This run uses the IHP SG13G2 PDK with a modified .lib file. The gates' delay, capacitance and power values were changed, so the results differ from those of the original IHP SG13G2. The other PDK files (.lef, .gds, wire RC) are unchanged.

==> config.mk <==
export PLATFORM = ihp-sg13g2
export DESIGN_NAME = uart_tx
export DESIGN_NICKNAME = d
export VERILOG_FILES = /design/src/rtl/uart_tx.sv
export SDC_FILE = /design/constraint.sdc
export NUM_CORES = 1
export LEC_CHECK = 0
export ABC_AREA = 1
export BUFFER_PORTS_ARGS = -buffer_cell sg13g2_buf_2
export CAP_MARGIN = 20
export CORE_ASPECT_RATIO = 1.4
export CORE_MARGIN = 20
export CORE_UTILIZATION = 55
export DETAILED_ROUTE_END_ITERATION = 6
export LIB_FILES = /design/modified/sg13g2_stdcell_typ_1p20V_25C.lib
export PLACE_DENSITY_LB_ADDON = 0.2
export SYNTH_ARGS = -nofsm -noshare
export SYNTH_HDL_FRONTEND = slang
export SYNTH_SLANG_ARGS = --single-unit
==> constraint.sdc <==
create_clock -name clk -period 1.27 [get_ports clk]
set_clock_uncertainty 0.1 [all_clocks]
set_input_delay 0.1905 -clock clk [delete_from_list [all_inputs] [get_ports clk]]
set_output_delay 0.1905 -clock clk [all_outputs]
set_load 0.1 [all_outputs]
==> src/rtl/uart_tx.sv <==
`default_nettype none
// ============================================================================
// uart_tx : buffered 8N1 UART transmitter with a small byte FIFO
// Revision: 1.0
// ============================================================================
module uart_tx #(
    parameter int CLK_HZ       = 50000000,
    parameter int BIT_RATE     = 9600,
    parameter int PAYLOAD_BITS = 8,
    parameter int STOP_BITS    = 1,
    parameter int FIFO_DEPTH   = 4
) (
    input  logic                          clk,
    input  logic                          resetn,
    output logic                          uart_txd,
    input  logic                          uart_tx_en,
    input  logic [PAYLOAD_BITS-1:0]       uart_tx_data,
    input  logic                          uart_tx_valid,
    output logic                          uart_tx_ready,
    output logic                          uart_tx_busy,
    output logic [$clog2(FIFO_DEPTH):0]   uart_tx_level
);

    localparam int CYCLES_PER_BIT = CLK_HZ / BIT_RATE;
    localparam int CNT_W          = (CYCLES_PER_BIT > 1) ? $clog2(CYCLES_PER_BIT) : 1;
    localparam int PTR_W          = $clog2(FIFO_DEPTH);
    localparam int LVL_W          = PTR_W + 1;
    localparam int BITS_MAX       = (PAYLOAD_BITS > STOP_BITS) ? PAYLOAD_BITS : STOP_BITS;
    localparam int IDX_W          = $clog2(BITS_MAX) + 1;

    localparam logic [CNT_W-1:0] C_CNT_LAST  = CNT_W'(CYCLES_PER_BIT - 1);
    localparam logic [IDX_W-1:0] C_DATA_LAST = IDX_W'(PAYLOAD_BITS - 1);
    localparam logic [IDX_W-1:0] C_STOP_LAST = IDX_W'(STOP_BITS - 1);
    localparam logic [LVL_W-1:0] C_DEPTH     = LVL_W'(FIFO_DEPTH);

    typedef enum logic [1:0] {
        S_IDLE  = 2'd0,
        S_START = 2'd1,
        S_DATA  = 2'd2,
        S_STOP  = 2'd3
    } state_t;

    state_t                    r_state;
    state_t                    w_state_nxt;
    logic [CNT_W-1:0]          r_cnt;
    logic [CNT_W-1:0]          w_cnt_nxt;
    logic [IDX_W-1:0]          r_idx;
    logic [IDX_W-1:0]          w_idx_nxt;
    logic [PAYLOAD_BITS-1:0]   r_shift;
    logic [PAYLOAD_BITS-1:0]   w_shift_nxt;

    logic [PAYLOAD_BITS-1:0]   r_mem [FIFO_DEPTH];
    logic [PTR_W-1:0]          r_wr_ptr;
    logic [PTR_W-1:0]          r_rd_ptr;
    logic [LVL_W-1:0]          r_level;

    logic                      w_push;
    logic                      w_pop;
    logic                      w_has_data;
    logic                      w_bit_end;
    logic [PAYLOAD_BITS-1:0]   w_head;

    assign w_has_data    = (r_level != '0);
    assign w_bit_end     = (r_cnt == C_CNT_LAST);
    assign w_head        = r_mem[r_rd_ptr];
    assign uart_tx_ready = (r_level < C_DEPTH);
    assign w_push        = uart_tx_valid && uart_tx_ready;
    assign uart_tx_level = r_level;
    assign uart_tx_busy  = (r_state != S_IDLE) || w_has_data;

    // Line level decodes from registered state so reset drives it high at once.
    always_comb begin
        case (r_state)
            S_START: uart_txd = 1'b0;
            S_DATA:  uart_txd = r_shift[0];
            default: uart_txd = 1'b1;
        endcase
    end

    always_ff @(posedge clk) begin
        if (w_push) begin
            r_mem[r_wr_ptr] <= uart_tx_data;
        end
    end

    always_ff @(posedge clk or negedge resetn) begin
        if (!resetn) begin
            r_wr_ptr <= '0;
            r_rd_ptr <= '0;
            r_level  <= '0;
        end else begin
            if (w_push) begin
                r_wr_ptr <= r_wr_ptr + PTR_W'(1);
            end
            if (w_pop) begin
                r_rd_ptr <= r_rd_ptr + PTR_W'(1);
            end
            case ({w_push, w_pop})
                2'b10:   r_level <= r_level + LVL_W'(1);
                2'b01:   r_level <= r_level - LVL_W'(1);
                default: r_level <= r_level;
            endcase
        end
    end

    always_ff @(posedge clk or negedge resetn) begin
        if (!resetn) begin
            r_state <= S_IDLE;
            r_cnt   <= '0;
            r_idx   <= '0;
            r_shift <= '0;
        end else begin
            r_state <= w_state_nxt;
            r_cnt   <= w_cnt_nxt;
            r_idx   <= w_idx_nxt;
            r_shift <= w_shift_nxt;
        end
    end

    always_comb begin
        w_state_nxt = r_state;
        w_cnt_nxt   = r_cnt;
        w_idx_nxt   = r_idx;
        w_shift_nxt = r_shift;
        w_pop       = 1'b0;
        case (r_state)
            S_IDLE: begin
                if (uart_tx_en && w_has_data) begin
                    w_pop       = 1'b1;
                    w_shift_nxt = w_head;
                    w_state_nxt = S_START;
                    w_cnt_nxt   = '0;
                    w_idx_nxt   = '0;
                end
            end
            S_START: begin
                if (w_bit_end) begin
                    w_cnt_nxt   = '0;
                    w_idx_nxt   = '0;
                    w_state_nxt = S_DATA;
                end else begin
                    w_cnt_nxt = r_cnt + CNT_W'(1);
                end
            end
            S_DATA: begin
                if (w_bit_end) begin
                    w_cnt_nxt   = '0;
                    w_shift_nxt = r_shift >> 1;
                    if (r_idx == C_DATA_LAST) begin
                        w_idx_nxt   = '0;
                        w_state_nxt = S_STOP;
                    end else begin
                        w_idx_nxt = r_idx + IDX_W'(1);
                    end
                end else begin
                    w_cnt_nxt = r_cnt + CNT_W'(1);
                end
            end
            S_STOP: begin
                if (w_bit_end) begin
                    w_cnt_nxt = '0;
                    if (r_idx == C_STOP_LAST) begin
                        w_idx_nxt = '0;
                        // Chain straight into the next start bit when more data waits.
                        if (uart_tx_en && w_has_data) begin
                            w_pop       = 1'b1;
                            w_shift_nxt = w_head;
                            w_state_nxt = S_START;
                        end else begin
                            w_state_nxt = S_IDLE;
                        end
                    end else begin
                        w_idx_nxt = r_idx + IDX_W'(1);
                    end
                end else begin
                    w_cnt_nxt = r_cnt + CNT_W'(1);
                end
            end
            default: w_state_nxt = S_IDLE;
        endcase
    end

endmodule
`default_nettype wire
==> ihp-sg13g2_excerpts/config.mk <==
# Excerpt of ihp-sg13g2/config.mk
# The design's config.mk overrides what is set with ?=.
export DONT_USE_CELLS += \
sg13g2_lgcp_1 \
sg13g2_sighold \
sg13g2_slgcp_1 \
sg13g2_dfrbp_2
export MIN_ROUTING_LAYER    ?= Metal2
export MAX_ROUTING_LAYER    ?= Metal5
==> ihp-sg13g2_excerpts/tech.lef <==
# Excerpt of ihp-sg13g2/lef/sg13g2_tech.lef
LAYER Metal2
  TYPE ROUTING ;
  DIRECTION VERTICAL ;
  PITCH 0.48 ;
  WIDTH 0.20 ;
END Metal2
LAYER Metal3
  TYPE ROUTING ;
  DIRECTION HORIZONTAL ;
  PITCH 0.42 ;
  WIDTH 0.20 ;
END Metal3
LAYER Metal4
  TYPE ROUTING ;
  DIRECTION VERTICAL ;
  PITCH 0.48 ;
  WIDTH 0.20 ;
END Metal4
LAYER Metal5
  TYPE ROUTING ;
  DIRECTION HORIZONTAL ;
  PITCH 0.42 ;
  WIDTH 0.20 ;
END Metal5
# Excerpt of ihp-sg13g2/lef/sg13g2_stdcell.lef
SITE CoreSite
  CLASS CORE ;
  SIZE 0.48 BY 3.78 ;
END CoreSite
==> ihp-sg13g2_excerpts/setRC.tcl <==
# Excerpt of ihp-sg13g2/setRC.tcl
# kohm/um and pF/um, for estimates until the routed wires are extracted.
set_layer_rc -layer Metal2 -resistance 2.53519E-03 -capacitance 1.69121E-04
set_layer_rc -layer Metal3 -resistance 1.54329E-03 -capacitance 1.82832E-04
set_layer_rc -layer Metal4 -resistance 6.31424E-04 -capacitance 1.66454E-04
set_layer_rc -layer Metal5 -resistance 6.84051E-04 -capacitance 8.57431E-05
set_wire_rc -signal -resistance 2.07259E-03 -capacitance 1.73072E-04
set_wire_rc -clock -resistance 2.48603E-03 -capacitance 1.44812E-04
==> ihp-sg13g2_excerpts/modified/cells.lib <==
/* Modified .lib (not the original IHP SG13G2 values) */
/* An excerpt, not the whole library; the values are the modified ones that the flow read. Cells:
   for some kinds of gate, the type with the most instances after synthesis (run 1). It also covers
   part of the worst setup path after layout (run 1). Delay tables are given for some arcs of that
   path, cut to the rows and columns near its slews and loads. Of an arc's conditions, only those
   that set its delay on the path are kept. The other tables are samples, cut to their first index
   points. Everything else is left out. */
/* /design/modified/sg13g2_stdcell_typ_1p20V_25C.lib (modified) */
library (sg13g2_stdcell_typ_1p20V_25C) {
  delay_model : table_lookup;
  capacitive_load_unit (1,pf);
  leakage_power_unit : "1pW";
  time_unit : "1ns";
  voltage_unit : "1V";
  nom_voltage : 1.2;
  power_lut_template (POWER_7x7ds1) {
    variable_1 : input_transition_time;
    variable_2 : total_output_net_capacitance;
  }
  lu_table_template (TIMING_DELAY_7x7ds1) {
    variable_1 : input_net_transition;
    variable_2 : total_output_net_capacitance;
  }
  power_lut_template (passive_POWER_7x1ds1) {
    variable_1 : input_transition_time;
  }
  cell (sg13g2_a21oi_1) {
    area : 9.072;
    cell_leakage_power : 293.061;
    pin (Y) {
      direction : "output";
      function : "!((A1*A2)+B1)";
      max_capacitance : 0.3;
      timing () {
        related_pin : "A1";
        timing_sense : negative_unate;
        timing_type : combinational;
        cell_rise (TIMING_DELAY_7x7ds1) {
          index_1 ("0.0186, 0.0966, 0.174");
          index_2 ("0.001, 0.0234, 0.039");
          values ( \
            "0.0375282, 0.142962, 0.214989", \
            "0.0581182, 0.16893, 0.241295", \
            "0.0693893, 0.190762, 0.264048" \
          );
        }
      }
      internal_power () {
        related_pin : "B1";
        rise_power (POWER_7x7ds1) {
          index_1 ("0.0186, 0.0966, 0.174");
          index_2 ("0.001, 0.0234");
          values ( \
            "0.00145515, 0.00174549", \
            "0.00141658, 0.00158401", \
            "0.00151651, 0.00153434" \
          );
        }
      }
    }
    pin (A1) {
      direction : "input";
      capacitance : 0.00382768;
      rise_capacitance : 0.00379212;
      fall_capacitance : 0.00386324;
    }
    pin (A2) {
      direction : "input";
      capacitance : 0.00387285;
      rise_capacitance : 0.00393169;
      fall_capacitance : 0.00381401;
    }
    pin (B1) {
      direction : "input";
      capacitance : 0.00365543;
      rise_capacitance : 0.00374498;
      fall_capacitance : 0.00356589;
    }
  }
  cell (sg13g2_and3_1) {
    area : 12.7008;
    cell_leakage_power : 337.323;
    pin (X) {
      direction : "output";
      function : "(A*B*C)";
      max_capacitance : 0.3;
      timing () {
        related_pin : "A";
        timing_sense : positive_unate;
        timing_type : combinational;
        cell_rise (TIMING_DELAY_7x7ds1) {
          index_1 ("0.0186, 0.0966");
          index_2 ("0.001, 0.0234, 0.039");
          values ( \
            "0.0584353, 0.10758, 0.136156", \
            "0.079105, 0.128582, 0.157345" \
          );
        }
      }
    }
    pin (A) {
      direction : "input";
      capacitance : 0.00337251;
      rise_capacitance : 0.00336304;
      fall_capacitance : 0.00338196;
    }
    pin (B) {
      direction : "input";
      capacitance : 0.00334417;
      rise_capacitance : 0.00340018;
      fall_capacitance : 0.00328815;
    }
    pin (C) {
      direction : "input";
      capacitance : 0.0033549;
      rise_capacitance : 0.00342689;
      fall_capacitance : 0.00328291;
    }
  }
  cell (sg13g2_buf_2) {
    area : 9.072;
    cell_leakage_power : 310.442;
    pin (X) {
      direction : "output";
      function : "A";
      max_capacitance : 0.6;
    }
    pin (A) {
      direction : "input";
      capacitance : 0.0024883;
      rise_capacitance : 0.00252985;
      fall_capacitance : 0.00244674;
    }
  }
  cell (sg13g2_buf_8) {
    area : 23.5872;
    pin (X) {
      direction : "output";
      function : "A";
      max_capacitance : 2.4;
      timing () {
        related_pin : "A";
        timing_sense : positive_unate;
        timing_type : combinational;
        cell_rise (TIMING_DELAY_7x7ds1) {
          index_1 ("0.0186, 0.0966, 0.174");
          index_2 ("0.001, 0.1872, 0.312");
          values ( \
            "0.0536356, 0.123563, 0.165675", \
            "0.0899314, 0.160987, 0.202956", \
            "0.113545, 0.186486, 0.228365" \
          );
        }
      }
    }
    pin (A) {
      direction : "input";
      capacitance : 0.00813749;
      rise_capacitance : 0.00827341;
      fall_capacitance : 0.00800158;
    }
  }
  cell (sg13g2_dfrbpq_1) {
    area : 48.9888;
    cell_leakage_power : 1388.6;
    pin (Q) {
      direction : "output";
      function : "IQ";
      max_capacitance : 0.3;
      timing () {
        related_pin : "CLK";
        timing_sense : non_unate;
        timing_type : rising_edge;
        cell_rise (TIMING_DELAY_7x7ds1) {
          index_1 ("0.0186, 0.0966");
          index_2 ("0.001, 0.0234, 0.039");
          values ( \
            "0.140681, 0.1994, 0.238385", \
            "0.174495, 0.233732, 0.272821" \
          );
        }
      }
    }
    pin (CLK) {
      direction : "input";
      capacitance : 0.00324053;
      rise_capacitance : 0.00347414;
      fall_capacitance : 0.00296797;
      internal_power () {
        rise_power (passive_POWER_7x1ds1) {
          index_1 ("0.0186, 0.0966");
          values ( \
            "0.00718042, 0.00692933" \
          );
        }
      }
    }
    pin (D) {
      direction : "input";
      capacitance : 0.00166096;
      rise_capacitance : 0.00164915;
      fall_capacitance : 0.00167277;
    }
    pin (RESET_B) {
      direction : "input";
      capacitance : 0.00595139;
      rise_capacitance : 0.00596301;
      fall_capacitance : 0.0059417;
    }
    ff (IQ,IQN) {
      clear : "RESET_B'";
      clocked_on : "CLK";
      next_state : "D";
    }
  }
  cell (sg13g2_inv_1) {
    area : 5.4432;
    cell_leakage_power : 97.655;
    pin (Y) {
      direction : "output";
      function : "!(A)";
      max_capacitance : 0.3;
    }
    pin (A) {
      direction : "input";
      capacitance : 0.00283878;
      rise_capacitance : 0.00289001;
      fall_capacitance : 0.00278755;
    }
  }
  cell (sg13g2_inv_2) {
    area : 7.2576;
    pin (Y) {
      direction : "output";
      function : "!(A)";
      max_capacitance : 0.6;
      timing () {
        related_pin : "A";
        timing_sense : negative_unate;
        timing_type : combinational;
        cell_fall (TIMING_DELAY_7x7ds1) {
          index_1 ("0.0966, 0.174");
          index_2 ("0.001, 0.0468");
          values ( \
            "0.0331916, 0.113732", \
            "0.0416733, 0.146654" \
          );
        }
      }
    }
    pin (A) {
      direction : "input";
      capacitance : 0.00561813;
      rise_capacitance : 0.00571864;
      fall_capacitance : 0.00551762;
    }
  }
  cell (sg13g2_nand2_1) {
    area : 7.2576;
    cell_leakage_power : 170.616;
    pin (Y) {
      direction : "output";
      function : "!(A*B)";
      max_capacitance : 0.3;
      timing () {
        related_pin : "A";
        timing_sense : negative_unate;
        timing_type : combinational;
        cell_rise (TIMING_DELAY_7x7ds1) {
          index_1 ("0.0186, 0.0966");
          index_2 ("0.001, 0.0234, 0.039");
          values ( \
            "0.0152211, 0.0581964, 0.0871643", \
            "0.0292828, 0.0867737, 0.116775" \
          );
        }
      }
    }
    pin (A) {
      direction : "input";
      capacitance : 0.00398258;
      rise_capacitance : 0.00404014;
      fall_capacitance : 0.00392502;
    }
    pin (B) {
      direction : "input";
      capacitance : 0.00410981;
      rise_capacitance : 0.00427252;
      fall_capacitance : 0.00394708;
    }
  }
  cell (sg13g2_nor2_1) {
    area : 7.2576;
    cell_leakage_power : 165.847;
    pin (Y) {
      direction : "output";
      function : "!(A+B)";
      max_capacitance : 0.3;
      timing () {
        related_pin : "A";
        timing_sense : negative_unate;
        timing_type : combinational;
        cell_rise (TIMING_DELAY_7x7ds1) {
          index_1 ("0.0186, 0.0966");
          index_2 ("0.001, 0.0234");
          values ( \
            "0.0255882, 0.105479", \
            "0.0400225, 0.124464" \
          );
        }
      }
      timing () {
        related_pin : "B";
        timing_sense : negative_unate;
        timing_type : combinational;
        cell_fall (TIMING_DELAY_7x7ds1) {
          index_1 ("0.0186, 0.0966");
          index_2 ("0.001, 0.0234");
          values ( \
            "0.0133826, 0.0449818", \
            "0.0263499, 0.0730664" \
          );
        }
      }
      internal_power () {
        related_pin : "B";
        rise_power (POWER_7x7ds1) {
          index_1 ("0.0186, 0.0966, 0.174");
          index_2 ("0.001, 0.0234");
          values ( \
            "0.00227585, 0.00270153", \
            "0.00219086, 0.00244346", \
            "0.00234786, 0.00242092" \
          );
        }
      }
    }
    pin (A) {
      direction : "input";
      capacitance : 0.00288865;
      rise_capacitance : 0.00286157;
      fall_capacitance : 0.00291572;
    }
    pin (B) {
      direction : "input";
      capacitance : 0.00277311;
      rise_capacitance : 0.00284313;
      fall_capacitance : 0.00270307;
    }
  }
  cell (sg13g2_o21ai_1) {
    area : 9.072;
    cell_leakage_power : 193.759;
    pin (Y) {
      direction : "output";
      function : "!((A1+A2)*B1)";
      max_capacitance : 0.3;
      timing () {
        related_pin : "B1";
        timing_sense : negative_unate;
        timing_type : combinational;
        when : "(!A1 * A2)";
        cell_rise (TIMING_DELAY_7x7ds1) {
          index_1 ("0.0186, 0.0966, 0.174");
          index_2 ("0.001, 0.0234");
          values ( \
            "0.0217554, 0.0862063", \
            "0.0414934, 0.122222", \
            "0.0518852, 0.152263" \
          );
        }
      }
    }
    pin (A1) {
      direction : "input";
      capacitance : 0.00465274;
      rise_capacitance : 0.00478057;
      fall_capacitance : 0.00452491;
    }
    pin (A2) {
      direction : "input";
      capacitance : 0.00461003;
      rise_capacitance : 0.00486801;
      fall_capacitance : 0.00435205;
    }
    pin (B1) {
      direction : "input";
      capacitance : 0.00442929;
      rise_capacitance : 0.00455348;
      fall_capacitance : 0.0043051;
    }
  }
  cell (sg13g2_tiehi) {
    area : 7.2576;
    cell_leakage_power : 138.778;
    pin (L_HI) {
      direction : "output";
      function : "1";
    }
  }
  cell (sg13g2_xnor2_1) {
    area : 14.5152;
    cell_leakage_power : 375.9;
    pin (Y) {
      direction : "output";
      function : "!(A^B)";
      max_capacitance : 0.3;
      timing () {
        related_pin : "A";
        timing_sense : non_unate;
        timing_type : combinational;
        cell_rise (TIMING_DELAY_7x7ds1) {
          index_1 ("0.0186, 0.0966");
          index_2 ("0.001, 0.0234, 0.039");
          values ( \
            "0.0359014, 0.123034, 0.182389", \
            "0.0540789, 0.144265, 0.20386" \
          );
        }
      }
    }
    pin (A) {
      direction : "input";
      capacitance : 0.00758942;
      rise_capacitance : 0.00763422;
      fall_capacitance : 0.00754461;
    }
    pin (B) {
      direction : "input";
      capacitance : 0.00686922;
      rise_capacitance : 0.00689797;
      fall_capacitance : 0.00684046;
    }
  }
}
# results with the modified .lib
======== Word-level counts from Yosys, hierarchy flattened ========
Memory sizes are Yosys's and may differ from the RTL's.
Cells that the tools add are included.
storage, ports and cells
  register bits ........................... 34
  bits in latches ......................... 0
  RAM bits ................................ 32
  ROM bits ................................ 0
  memories kept ........................... 1
operators by class
  add/sub/neg operators ................... 6
  multiply operators ...................... 0
  divide/modulo/power cells ............... 0
  order comparisons ....................... 1
  equality and inequality tests ........... 13
  shift-type cells ........................ 0
  mux-type cells .......................... 31
  bitwise gates (word level) .............. 0
  reductions and logical operators ........ 13
memories
  name   words  bits a word  read ports  clocked after Yosys merged registers in  wr ports  line  source
  r_mem  4      8            1           0                                        1         52    logic [PAYLOAD_BITS-1:0] r_mem [FIFO_DEPTH];
operators by type and width
  operator                                        number
  two-way mux 8 bit                               4
  two-way mux 13 bit                              2
  one-hot mux 13 bit (2 select lines)             1
  two-way mux 4 bit                               6
  one-hot mux 8 bit (3 select lines)              1
  one-hot mux 4 bit (4 select lines)              1
  adder 13 x 1 -> 13 bit (second input constant)  1
  == test 13 bit (second input constant)          1
  two-way mux 2 bit                               6
  != test 2 bit (second input constant)           6
  one-hot mux 2 bit (4 select lines)              1
  AND reduction 4 bit                             2
  == test 2 bit (second input constant)           3
  two-way mux 1 bit                               6
  one-hot mux 3 bit (2 select lines)              1
  AND reduction 6 bit                             1
  nonzero test 3 bit                              2
  adder 2 x 1 -> 2 bit (second input constant)    2
  adder 4 x 1 -> 4 bit (second input constant)    1
  == test 2 x 1 -> 1 bit (second input constant)  2
  == test 4 x 3 -> 1 bit (second input constant)  1
  logical NOT 4 bit                               1
  one-hot mux 1 bit (2 select lines)              2
  nonzero test 2 bit                              2
  7 further kinds                                 8

======== Longest topological paths before layout ========
Gate-level depths: netlist (run 1).
  word-level depth ........................ 8
  mapped depth ............................ 11
  mapped depth without buffers ............ 11

======== Worst setup path before layout (run 1) ========
No wires, ideal clock.
  path kind ............................... register -> register
  start ................................... reg r_level[2] (netlist: uart_tx_level[2])
  end ..................................... reg r_shift[4]
  data arrival time ....................... 1.293 ns
  slack ................................... -0.234 ns
  cell stages (with the launch flop) ...... 10
  path buffers ............................ 1
  path through ............................ dfrbpq_1 > inv_2 > a21oi_1 > nand3_1 > nor2b_1 > nor2b_1 > nor2_2 > buf_8 > nand2_1 > o21ai_1
on the way
  word-level cells in the longest chain between the ends .. 6
RTL lines
  item                                  line      source
  start: declaration                    55        logic [LVL_W-1:0] r_level;
  start signal: assignment              99        2'b10: r_level <= r_level + LVL_W'(1);
  start signal: assignment              100       2'b01: r_level <= r_level - LVL_W'(1);
  start signal: assignment              101       default: r_level <= r_level;
  nonzero test 3 bit *                  63        assign w_has_data = (r_level != '0);
  logical AND 1 bit *                   128, 165
  two-way mux 8 bit *                   -
  two-way mux 8 bit (2 in a row)        -
  one-hot mux 8 bit (3 select lines) *  -
  end signal: assignment                116       r_shift <= w_shift_nxt;
  end: declaration                      49        logic [PAYLOAD_BITS-1:0] r_shift;
Mark *: on every way between the ends. The rest lies on a longest branch, timed or not. The select of a mux whose other input is x is not followed.
A chain may end at the register's enable or synchronous reset.

======== Worst setup path after layout (run 1) ========
  start ................................... reg r_state[1]
  end ..................................... out uart_txd
on the way
  word-level cells in the longest chain between the ends .. 2
  elaborated cells on any way between the ends .. 3
  classes of those cells .................. 2 x eq/ne; 1 x mux
RTL lines
  item                                                            line  source
  start: declaration                                              43    state_t r_state;
  start signal: assignment                                        113   r_state <= w_state_nxt;
  == test 2 bit / == test 2 x 1 -> 1 bit (equally long branches)  73    case (r_state)
  one-hot mux 1 bit (2 select lines) *                            73
  end: declaration                                                15    output logic uart_txd,
Mark *: on every way between the ends. The rest lies on a longest branch, timed or not.

======== Cells and area after synthesis (run 1), for the excerpt's cell types ========
instances and area
  cell type                      number  area of all instances (um^2)
  dfrbpq_1                       66      3,233.3
  a21oi_1                        65      589.7
  nor2_1                         60      435.5
  nand2_1                        49      355.6
  inv_1                          46      250.4
  o21ai_1                        22      199.6
  xnor2_1                        5       72.6
  inv_2                          5       36.3
  buf_2                          4       36.3
  and3_1                         2       25.4
  buf_8                          1       23.6
  tiehi                          1       7.3
  types not in the excerpt (14)  61      651.1
  all cells                      387     5,916.5

======== Cell delays on the worst setup path of the routed design (run 1) ========
Extracted parasitics: loads include the wires, and delays are computed at the effective capacitance, not at the whole load.
start of the path
  path kind ............................... register -> output
  launch clock arrival .................... 0.3079 ns
arcs
  cell type  timing arc  edges         input wire delay (ns)  input transition (ns)  fanout  load capacitance (pF)  arc delay (ns)  arrival at the output (ns)
  dfrbpq_1   CLK to Q    rise to rise  0.0000                 0.0306                 5       0.0274                 0.2144          0.5224
  inv_2      A to Y      rise to fall  0.0005                 0.1054                 5       0.0239                 0.0756          0.5985
  nor2_1     A to Y      fall to rise  0.0002                 0.0568                 3       0.0110                 0.0693          0.6680
  nor2_1     B to Y      rise to fall  0.0001                 0.0661                 2       0.0115                 0.0403          0.7084
  o21ai_1    B1 to Y     fall to rise  0.0001                 0.0374                 1       0.0090                 0.0510          0.7595
  buf_8      A to X      rise to rise  0.0001                 0.1025                 1       0.1066                 0.1302          0.8898
at the end point
  data arrival time ....................... 0.8928 ns
  required time ........................... 0.9795 ns
  slack ................................... 0.0867 ns

# results with the modified .lib
==> summary.md, run 1 <==
| Metric | Value |
|---|---|
| Critical register-to-register path endpoint | uart_tx_level[1]$_DFFE_PN0P_ |
| Root Buffer | sg13g2_buf_4 |
| Layout Area Growth over Synthesis | 21.4% |
| Initial antenna violation count | 0 |
| Max-cap viol count | 0 |
| Floorplan row count | 31 |
| Kind of launch point of the worst setup path | flip-flop |
| Outcome | finished with violations |
| Ant. Diodes | 0 |
| Die width | ~130 um |
| Metal4 WL post-DR | 314 um |
| Final count of hold timing violations | 0 |
| Clock latency reported for the late side of the worst-skew pair | 310 ps |
| Unrepaired setup endpoints after global routing | no |
| Post-layout util | 0.702 |
| Area of the placeable core | about 10,000 um2 |
| Post-route clock period utilization | 0.932 |
| Count of pins over their slew limit | 0 |
| Total length of routed wires | approximately 9400 um |
| Detail-routed net length per standard cell | 19.1 um |
| Final-layout fill cell count | 475 |
| Fraction of layout cells with a size suffix above 1 | 0.163 |
| Critical Path End Type | output pin |
| Crit path cell chain | inv_2, nor2_1, nor2_1, o21ai_1, buf_8 |
| Critical-path maximum fanout | 5 |
| Slack of the critical path | between 80 and 90 ps |
| DRT iter0 DRCs | around 130 |
| Leakage power of the design | 552 nW |
| Slowest stage delay, CP | around 210 ps |
| Most frequent cell on the critical path | sg13g2_nor2_1 |
| Final setup fails | 0 |
| Library cells used by synthesis | 26 |
| Path type of the worst setup path | reg -> out |
| Mean post-synth cell area | 15.3 um2 |
| Vias per cell | 5.59 |
| Critical path buffers and inverters | 2 |
| Die height | 163 um |
| Post-synthesis cell type with the largest combined area | sg13g2_dfrbpq_1 |
| Power density over cell area | 492 nW/um2 |
| Maximum number of pins on one net before global-route repair | 17 |
| Most frequent cell after synthesis | sg13g2_dfrbpq_1 |
| Data required time of the worst path | between 900 and 1000 ps |
| Number of stages on the worst hold path | 5 |
| Number of cells on the worst reg-to-reg path | 11 |
| Actual slew at the worst max-slew pin | 210 ps |
| Max-fanout violation count | 1 |
| Cell types occupying the most area after synthesis | sg13g2_dfrbpq_1, sg13g2_a21oi_1, sg13g2_nor2_1, sg13g2_nand2_1, sg13g2_inv_1 |
| # clock sinks | 66 |
| Global-route total usage across every layer | 0.0671 |
| N_taps | 0 |
| I/O Pins | 18 |
| Fraction of post-synthesis cell area in the top cell type by area | 0.546 |
| Clock tree from TritonCTS | built |
| Count of port buffers added during placement | 17 |
| Drt first pass iters | 4 |
| Starting density of the core | 0.578 |
| Hold path startpoint | uart_tx_en |
| Post-detail-place hpwl | 7100 um |
| Vias | roughly 2,800 |
| Number of buffers created by CTS | 17 |
| Buffers inserted during post-CTS setup optimization | 0 |
| Register clock-pin slew on the reported worst setup and hold paths | 30 ps |
| Post-Route Setup TNS | 0 ps |
| Amount of wire on Metal3 after detailed routing | 3430 um |
| Uppermost layer routed | Metal4 |
| Synthesized instance count | a little under 400 |
| CP delay by family, top | buffers and inverters |
| Remaining routing DRC violations | 0 |
| DP Worst Slack | 170 ps |
| Area of the mapped netlist | between 5000 and 6000 um2 |
| Min Tclk post-route | approximately 1200 ps |
| R2R Setup Slk | approximately 160 ps |
| Leading register cell type out of synthesis | sg13g2_dfrbpq_1 |
| Count of state elements after synthesis | 66 |
| Worst-case vdd ir drop | 4.06 mV |
| Part of the Yosys area used for sequential elements | 0.546 |
| Worst rel slew slack | 0.916 |
| Cell type of the slowest stage on the worst timing path | sg13g2_dfrbpq_1 |
| Arrival time of the worst setup path | 890 ps |
| Via count of the first global-routing pass | 2,580 |
| Total number of H-tree levels | 4 |
| Reg2reg start | r_cnt[0]$_DFFE_PN0P_ |
| Area of the die | a little over 20,000 um2 |
| Synth warnings | 1 |
| Maximum clock path buffer count | 2 |
| Wire length of the first global-routing pass | 15,500 um |
| Achievable frequency | 0.845 GHz |
| Most numerous cell types in the synthesized netlist | sg13g2_dfrbpq_1, sg13g2_a21oi_1, sg13g2_nor2_1 |
| Sum of routed wire segments on Metal2 | 5650 um |
| Class of the tightest hold or removal check | in -> reg |
| Detail Route Antenna Nets | 0 |
| Residual overflow from global routing | 0 |
| Capture endpoint of the worst hold path | r_state[0]$_DFFE_PN0P_ |
| Violations in the final reports | fanout limit |
| Number of nets in the layout | 492 |
| Routability congestion estimate | around 0.48 |
[layout make-up]
class,instances,area [um2],share of cell area
flip-flops and latches,66,3240,0.450
multi-input cells,259,2290,0.318
inverters,51,292,0.0407
repair buffers,53,543,0.0755
clock buffers,31,595,0.0828
tie cells,32,232,0.0323
[power breakdown]
part	switching [mW]	internal, mW
registers	0.00671	1.80
logic	0.0876	0.0400
clock network	0.625	0.978
total	0.719	2.81
[how the worst max path moves through the flow]
stage	start	to	slack [ps]	cells after the start
floorplan	uart_tx_level[0]$_DFFE_PN0P_	r_shift[4]$_DFFE_PN0P_	10	9
global route	r_state[1]$_DFFE_PN0P_	uart_txd	20	5
detailed placement	r_cnt[0]$_DFFE_PN0P_	uart_tx_level[1]$_DFFE_PN0P_	170	11
CTS	r_state[1]$_DFFE_PN0P_	uart_txd	30	5
global placement	r_cnt[0]$_DFFE_PN0P_	uart_tx_level[0]$_DFFE_PN0P_	190	9
finish	r_state[1]$_DFFE_PN0P_	uart_txd	90	5
[layer usage]
layer | vias up | GRT usage
Metal2 | 1200 | 0.191
Metal3 | 69 | 0.0895
Metal1 | 1483 | -
Metal4 | 0 | 0
Metal5 | - | 0
[stage by stage]
| step | hold WS [ps] | cell area [um2] | total power [mW] | std cells |
|---|---|---|---|---|
| 6_report | 76.9 | 7180 | 3.53 | 492 |
| 5_1_grt | 74.7 | 7180 | 3.67 | 492 |
| 4_1_cts | 11.7 | 7170 | 3.56 | 491 |
| 3_5_place_dp | 142 | 6410 | 1.93 | 451 |
| 3_3_place_gp | 137 | 6410 | 1.93 | 451 |
| 2_1_floorplan | 129 | 6150 | 1.89 | 418 |
[registers in the layout (all words and copies together), names as in the netlist]
signal         flops
r_wr_ptr           2
r_cnt             13
r_mem             32
r_shift            8
r_state            2
r_idx              4
uart_tx_level      3
r_rd_ptr           2
[worst min-delay path, delay by kind of cell]
family                 cells  cell delay [ps]
buffers and inverters      2               80
AO/OA/AOI/OAI              3              180
[logic make-up (layout without fill, tap and decap cells)]
kind of cell | count (synthesis) | after routing | share of synthesized area
and+or+nand+nor | 159 | 159 | 0.225
AOI/OAI and AO/OA | 95 | 95 | 0.149
DFF | 66 | 66 | 0.546
buffers and inverters | 61 | 135 | 0.0659
xor gates and xnor gates | 5 | 5 | 0.0123
other | 1 | 32 | 0.00123
[layout by cell type, fill, tap and decap left out, types with 2 or more instances in the layout]
cell type / netlist / layout
sg13g2_nor2b_1: 8 / 8
sg13g2_buf_4: 1 / 16
sg13g2_inv_1: 46 / 45
sg13g2_nand2_1: 49 / 49
sg13g2_a21oi_1: 65 / 65
sg13g2_nor2_1: 60 / 60
sg13g2_tiehi: 1 / 32
sg13g2_nand4_1: 2 / 2
sg13g2_a22oi_1: 7 / 7
sg13g2_xnor2_1: 5 / 5
sg13g2_dlygate4sd3_1: 0 / 10
sg13g2_nor2_2: 7 / 7
sg13g2_o21ai_1: 22 / 22
sg13g2_nor3_2: 6 / 6
sg13g2_buf_2: 4 / 24
sg13g2_buf_1: 4 / 17
sg13g2_inv_2: 5 / 5
sg13g2_and3_1: 2 / 2
sg13g2_nand3_1: 15 / 15
sg13g2_dfrbpq_1: 66 / 65
sg13g2_nor3_1: 6 / 6
sg13g2_buf_8: 1 / 17
[repair_timing]
| item | 4_1_cts | 5_1_grt |
|---|---|---|
| setup endpoints to repair | 1 | 1 |
| gates resized for setup | 2 | 1 |
| hold endpoints to repair | 28 | 2 |
| hold buffers | 9 | 1 |
Power figures use the tool's default switching activity.
==> inputs of run 2 (changes only) <==
--- a/config.mk
+++ b/config.mk
@@ -13,7 +13,7 @@
 export CORE_UTILIZATION = 55
 export DETAILED_ROUTE_END_ITERATION = 6
 export LIB_FILES = /design/modified/sg13g2_stdcell_typ_1p20V_25C.lib
-export PLACE_DENSITY_LB_ADDON = 0.2
+export PLACE_DENSITY = 0.78
 export SYNTH_ARGS = -nofsm -noshare
 export SYNTH_HDL_FRONTEND = slang
 export SYNTH_SLANG_ARGS = --single-unit
# results with the modified .lib
==> summary.md, run 2 (same netlist as run 1, synthesis figures left out) <==
| Metric | Value |
|---|---|
| Outcome | finished with violations |
| Violations in the final reports | fanout limit |
| Post-route clock period utilization | 0.935 |
| Count of pins over their slew limit | 0 |
| Slack of the critical path | between 80 and 90 ps |
| Fraction of layout cells with a size suffix above 1 | 0.158 |
| Top Registers | r_mem (32), r_cnt (13), r_shift (8) |
| Ant. Diodes | 0 |
| # clock sinks | 66 |
| Remaining routing DRC violations | 0 |
| Detail-routed net length per standard cell | 19.1 um |
| Actual slew at the worst max-slew pin | 230 ps |
| Cell Int Power | 2.81 mW |
| Flip-flop count of the largest register, all copies and words added | 32 |
| Number of buffers created by CTS | 17 |
| Initial antenna violation count | 0 |
| Wire length of the first global-routing pass | 16,100 um |
| Drt first pass iters | 4 |
| Seq pwr share | 0.509 |
| Routability congestion estimate | 0.474 |
| Worst rel slew slack | 0.908 |
| Vias per cell | 5.41 |
| Count of port buffers added during placement | 17 |
| Register ranked first by flip-flop count | r_mem |
| Reg2reg start | r_cnt[0]$_DFFE_PN0P_ |
| Number of stages on the worst hold path | 5 |
| Critical Path End Type | output pin |
| Unrepaired setup endpoints after global routing | no |
| Data required time of the worst path | 980 ps |
| DP Worst Slack | 164 ps |
| DRT iter0 DRCs | about 140 |
| Min Tclk post-route | approximately 1200 ps |
| Final count of hold timing violations | 0 |
| Total number of H-tree levels | 4 |
| Clock latency reported for the late side of the worst-skew pair | 310 ps |
| Kind of launch point of the worst setup path | flip-flop |
| Starting density of the core | 0.578 |
| Critical register-to-register path endpoint | uart_tx_level[1]$_DFFE_PN0P_ |
| Detail Route Antenna Nets | 0 |
| Die height | ~160 um |
| Top library cells by usage in the layout, fill and taps aside | sg13g2_a21oi_1, sg13g2_dfrbpq_1, sg13g2_nor2_1 |
| Register clock-pin slew on the reported worst setup and hold paths | 30 ps |
| Crit path cell chain | inv_1, nor2_1, nor2_1, o21ai_1, buf_8 |
| Arrival time of the worst setup path | 900 ps |
| Smallest hold slack | around 70 ps |
| Clock tree from TritonCTS | built |
| Critical path buffers and inverters | 2 |
| Switch share | 0.206 |
| Layout Cell Area excl Fill | 7190 um2 |
| Layout Area Growth over Synthesis | 21.5% |
| Number of cells on the worst reg-to-reg path | 11 |
| Worst-case vdd ir drop | 5.76 mV |
| Capture endpoint of the worst hold path | r_state[0]$_DFFE_PN0P_ |
| Most frequent cell on the critical path | sg13g2_nor2_1 |
| Die width | 128 um |
| Total length of routed wires | 9430 um |
| Hold path startpoint | uart_tx_en |
| I/O Pins | 18 |
| Maximum number of pins on one net before global-route repair | 17 |
| Max-fanout violation count | 1 |
| Number of nets in the layout | roughly 500 |
| Achievable frequency | between 0.8 and 0.9 GHz |
| Root Buffer | sg13g2_buf_4 |
| Relative contribution of the clock network to total power | 0.456 |
| Critical-path maximum fanout | 6 |
| Power density over cell area | 493 nW/um2 |
| N_taps | 0 |
| Cell area after placement | 6410 um2 |
| Residual overflow from global routing | 0 |
| Area of the die | 20,800 um2 |
| Cell type of the slowest stage on the worst timing path | sg13g2_dfrbpq_1 |
| Leakage power of the design | 539 nW |
| Vias | 2,669 |
| Post-Route Setup TNS | 0 ps |
| Path type of the worst setup path | reg -> out |
| R2R Setup Slk | 160 ps |
| Net switching power | 730 uW |
| Global-route total usage across every layer | 0.0685 |
| Slowest stage delay, CP | 230 ps |
| Via count of the first global-routing pass | ~2,700 |
| Maximum clock path buffer count | 2 |
| Post-detail-place hpwl | 7180 um |
| Floorplan row count | 31 |
| Final setup fails | 0 |
| Max-cap viol count | 0 |
| Comb pwr share | 0.035 |
| CP delay by family, top | flip-flops |
| Area of the placeable core | 10,200 um2 |
| Class of the tightest hold or removal check | in -> reg |
| Most common library cell in the layout ignoring fill and taps | sg13g2_a21oi_1 |
run 2: cell count changes in the layout (fill, tap and decap cells not counted):
cell,change
sg13g2_buf_1,+4
sg13g2_dfrbpq_2,+1
sg13g2_dfrbpq_1,-1
sg13g2_buf_2,-3
run 2: what timing repair did:
action	CTS	global route
setup endpoints to repair	1	1
setup buffers	0	0
pin swaps	0	0
hold endpoints to repair	29	1
gates resized for setup	2	2
hold buffers	9	1
run 2: power by group through the flow:
stage / logic [mW] / registers (mW) / clock network (mW)
finish: 0.124 / 1.80 / 1.61
global route: 0.138 / 1.80 / 1.75
CTS: 0.120 / 1.80 / 1.65
detailed placement: 0.106 / 1.82 / 0
global placement: 0.103 / 1.82 / 0
floorplan: 0.0628 / 1.82 / 0
run 2: through the flow:
step,power [mW],cells,utilization
floorplan,1.89,418,-
global route,3.69,493,0.702
detailed placement,1.93,452,0.626
finish,3.54,493,0.702
CTS,3.57,492,0.700
global placement,1.92,452,0.626
run 2: per-layer routing:
| layer | track usage | wire length, um |
|---|---|---|
| Metal4 | 0.00248 | 222 |
| Metal2 | 0.196 | 5860 |
| Metal3 | 0.0883 | 3340 |
| Metal5 | 0 | 0 |
run 2: how the worst max path moves through the flow:
stage                                 start                            to  slack, ps  cells past startpoint
2_1_floorplan  uart_tx_level[0]$_DFFE_PN0P_        r_shift[4]$_DFFE_PN0P_         10                      9
3_3_place_gp           r_cnt[0]$_DFFE_PN0P_  uart_tx_level[0]$_DFFE_PN0P_        190                      9
3_5_place_dp           r_cnt[0]$_DFFE_PN0P_  uart_tx_level[1]$_DFFE_PN0P_        160                     11
4_1_cts              r_state[1]$_DFFE_PN0P_                      uart_txd         20                      5
5_1_grt              r_state[0]$_DFFE_PN0P_                      uart_txd          3                      5
6_report             r_state[0]$_DFFE_PN0P_                      uart_txd         80                      5
run 2: area by class of cell:
type                       instances  area [um2]
sequential                        66        3240
fill                             510        3050
multi-input combinational        259        2290
clock buffer                      31         595
timing repair buffer              54         544
inverter                          51         292
tie                               32         232
run 2: worst reg2reg max path: cells and delay by family, from the launching register on:
family        cells  stage delay, ps
buf+inv           2              90
simple gates      9             620
flops             1             200
==> inputs of run 3 (changes only) <==
--- a/config.mk
+++ b/config.mk
@@ -9,8 +9,9 @@
 export BUFFER_PORTS_ARGS = -buffer_cell sg13g2_buf_2
 export CAP_MARGIN = 20
 export CORE_ASPECT_RATIO = 1.4
-export CORE_MARGIN = 20
+export CORE_MARGIN = 35
 export CORE_UTILIZATION = 55
+export CTS_BUF_LIST = sg13g2_buf_4 sg13g2_buf_8
 export DETAILED_ROUTE_END_ITERATION = 6
 export LIB_FILES = /design/modified/sg13g2_stdcell_typ_1p20V_25C.lib
 export PLACE_DENSITY = 0.78
# results with the modified .lib
==> summary.md, run 3 (same netlist as run 1, synthesis figures left out) <==
| Metric | Value |
|---|---|
| Outcome | finished with violations |
| Violations in the final reports | fanout limit |
| Layout Cell Area excl Fill | 7170 um2 |
| Clock latency reported for the late side of the worst-skew pair | approximately 310 ps |
| Global-route total usage across every layer | 0.0465 |
| Root Buffer | sg13g2_buf_4 |
| Critical-path maximum fanout | 5 |
| Most common library cell in the layout ignoring fill and taps | sg13g2_a21oi_1 |
| Routability congestion estimate | 0.477 |
| Area of the die | roughly 30,000 um2 |
| Final count of hold timing violations | 0 |
| Smallest hold slack | between 80 and 90 ps |
| Maximum number of pins on one net before global-route repair | 17 |
| Vias per cell | 5.60 |
| Number of nets in the layout | roughly 490 |
| Path type of the worst setup path | reg -> out |
| Starting density of the core | 0.578 |
| Slack of the critical path | 97.1 ps |
| Number of buffers created by CTS | 17 |
| Top library cells by usage in the layout, fill and taps aside | sg13g2_a21oi_1, sg13g2_dfrbpq_1, sg13g2_nor2_1 |
| Post-detail-place hpwl | 7470 um |
| Post-route clock period utilization | 0.924 |
| Vias | 2,752 |
| Final setup fails | 0 |
| Critical Path End Type | output pin |
| Worst rel slew slack | 0.904 |
| Clock tree from TritonCTS | built |
| Number of cells in the finished layout apart from fillers | 491 |
| Fraction of layout cells with a size suffix above 1 | 0.161 |
| DRT iter0 DRCs | 159 |
| Leakage power of the design | 550 nW |
| Area of the placeable core | 10,200 um2 |
| Total power of the final layout | 3.56 mW |
| Buffers inserted during post-CTS setup optimization | 0 |
| Register clock-pin slew on the reported worst setup and hold paths | 30 ps |
| Die width | 158 um |
| Actual slew at the worst max-slew pin | 241 ps |
| Kind of launch point of the worst setup path | flip-flop |
| # clock sinks | 66 |
| I/O Pins | 18 |
| Max-fanout violation count | 1 |
| Arrival time of the worst setup path | just under 900 ps |
| Achievable frequency | 0.853 GHz |
| Detail Route Antenna Nets | 0 |
| Total length of routed wires | 9910 um |
| Unrepaired setup endpoints after global routing | no |
| Post-Route Setup TNS | 0 ps |
| Min Tclk post-route | 1170 ps |
| DP Worst Slack | 156 ps |
| Data required time of the worst path | 980 ps |
| Remaining routing DRC violations | 0 |
| Drt first pass iters | 4 |
| Die height | about 190 um |
| Register ranked first by flip-flop count | r_mem |
| Wire length of the first global-routing pass | between 15,000 and 20,000 um |
| Count of port buffers added during placement | 17 |
| Top Registers | r_mem (32), r_cnt (13), r_shift (8) |
| Count of pins over their slew limit | 0 |
| Floorplan row count | 31 |
| Via count of the first global-routing pass | between 2,000 and 3,000 |
| Maximum clock path buffer count | 2 |
| Max-cap viol count | 0 |
| Post-layout util | 0.700 |
| Detail-routed net length per standard cell | 20.2 um |
| Power density over cell area | slightly below 500 nW/um2 |
| Flip-flop count of the largest register, all copies and words added | 32 |
| Total number of H-tree levels | 4 |
| Layout Area Growth over Synthesis | 21.2% |
| Class of the tightest hold or removal check | in -> reg |
| Ant. Diodes | 0 |
| Initial antenna violation count | 0 |
| Cell area after placement | 6390 um2 |
| Worst-case vdd ir drop | approximately 6.8 mV |
| Placed cell count | 450 |
| Residual overflow from global routing | 0 |
| N_taps | 0 |
run 3: repair_timing:
action	4_1_cts	5_1_grt
hold endpoints to repair	32	2
setup endpoints to repair	1	1
hold buffers	9	1
gates resized for setup	3	2
run 3: final cells by class:
cell class	instances	area, um2
fill	480	3070
multi-input combinational	259	2290
tie	32	232
inverter	51	292
timing repair buffer	52	524
sequential	66	3240
clock buffer	31	595
run 3: metal layers:
| layer | vias to the layer above | global-route usage | wire length, um |
|---|---|---|---|
| Metal1 | 1487 | - | - |
| Metal2 | 1202 | 0.131 | 6020 |
| Metal3 | 63 | 0.0618 | 3590 |
| Metal4 | 0 | 0 | 303 |
| Metal5 | - | 0 | 0 |
run 3: worst max-delay path, cell delays in order, from the launching register on:
cell and delay (ps):
sg13g2_dfrbpq_2 200, sg13g2_inv_2 70, sg13g2_nor2_1 80, sg13g2_nor2_1 40, sg13g2_o21ai_1 50, sg13g2_buf_8 130
run 3: final timing paths:
path                                         startpoint                endpoint  slack (ps)  depth (start not counted)
max                              r_state[1]$_DFFE_PN0P_                uart_txd         100                          5
min reg2reg                       r_cnt[11]$_DFFE_PN0P_   r_cnt[11]$_DFFE_PN0P_         150                          2
max reg2reg                uart_tx_level[0]$_DFFE_PN0P_  r_shift[5]$_DFFE_PN0P_         150                          8
min                                          uart_tx_en  r_state[0]$_DFFE_PN0P_          90                          5
min in group asynchronous                        resetn    r_idx[0]$_DFFE_PN0P_         360                          2
max in group asynchronous                        resetn    r_cnt[5]$_DFFE_PN0P_         400                          3
run 3: report_power, final:
part | internal [mW] | total, mW | switching [mW]
Combinational | 0.0386 | 0.124 | 0.0851
Sequential | 1.80 | 1.80 | 0.00833
Clock | 0.978 | 1.63 | 0.649
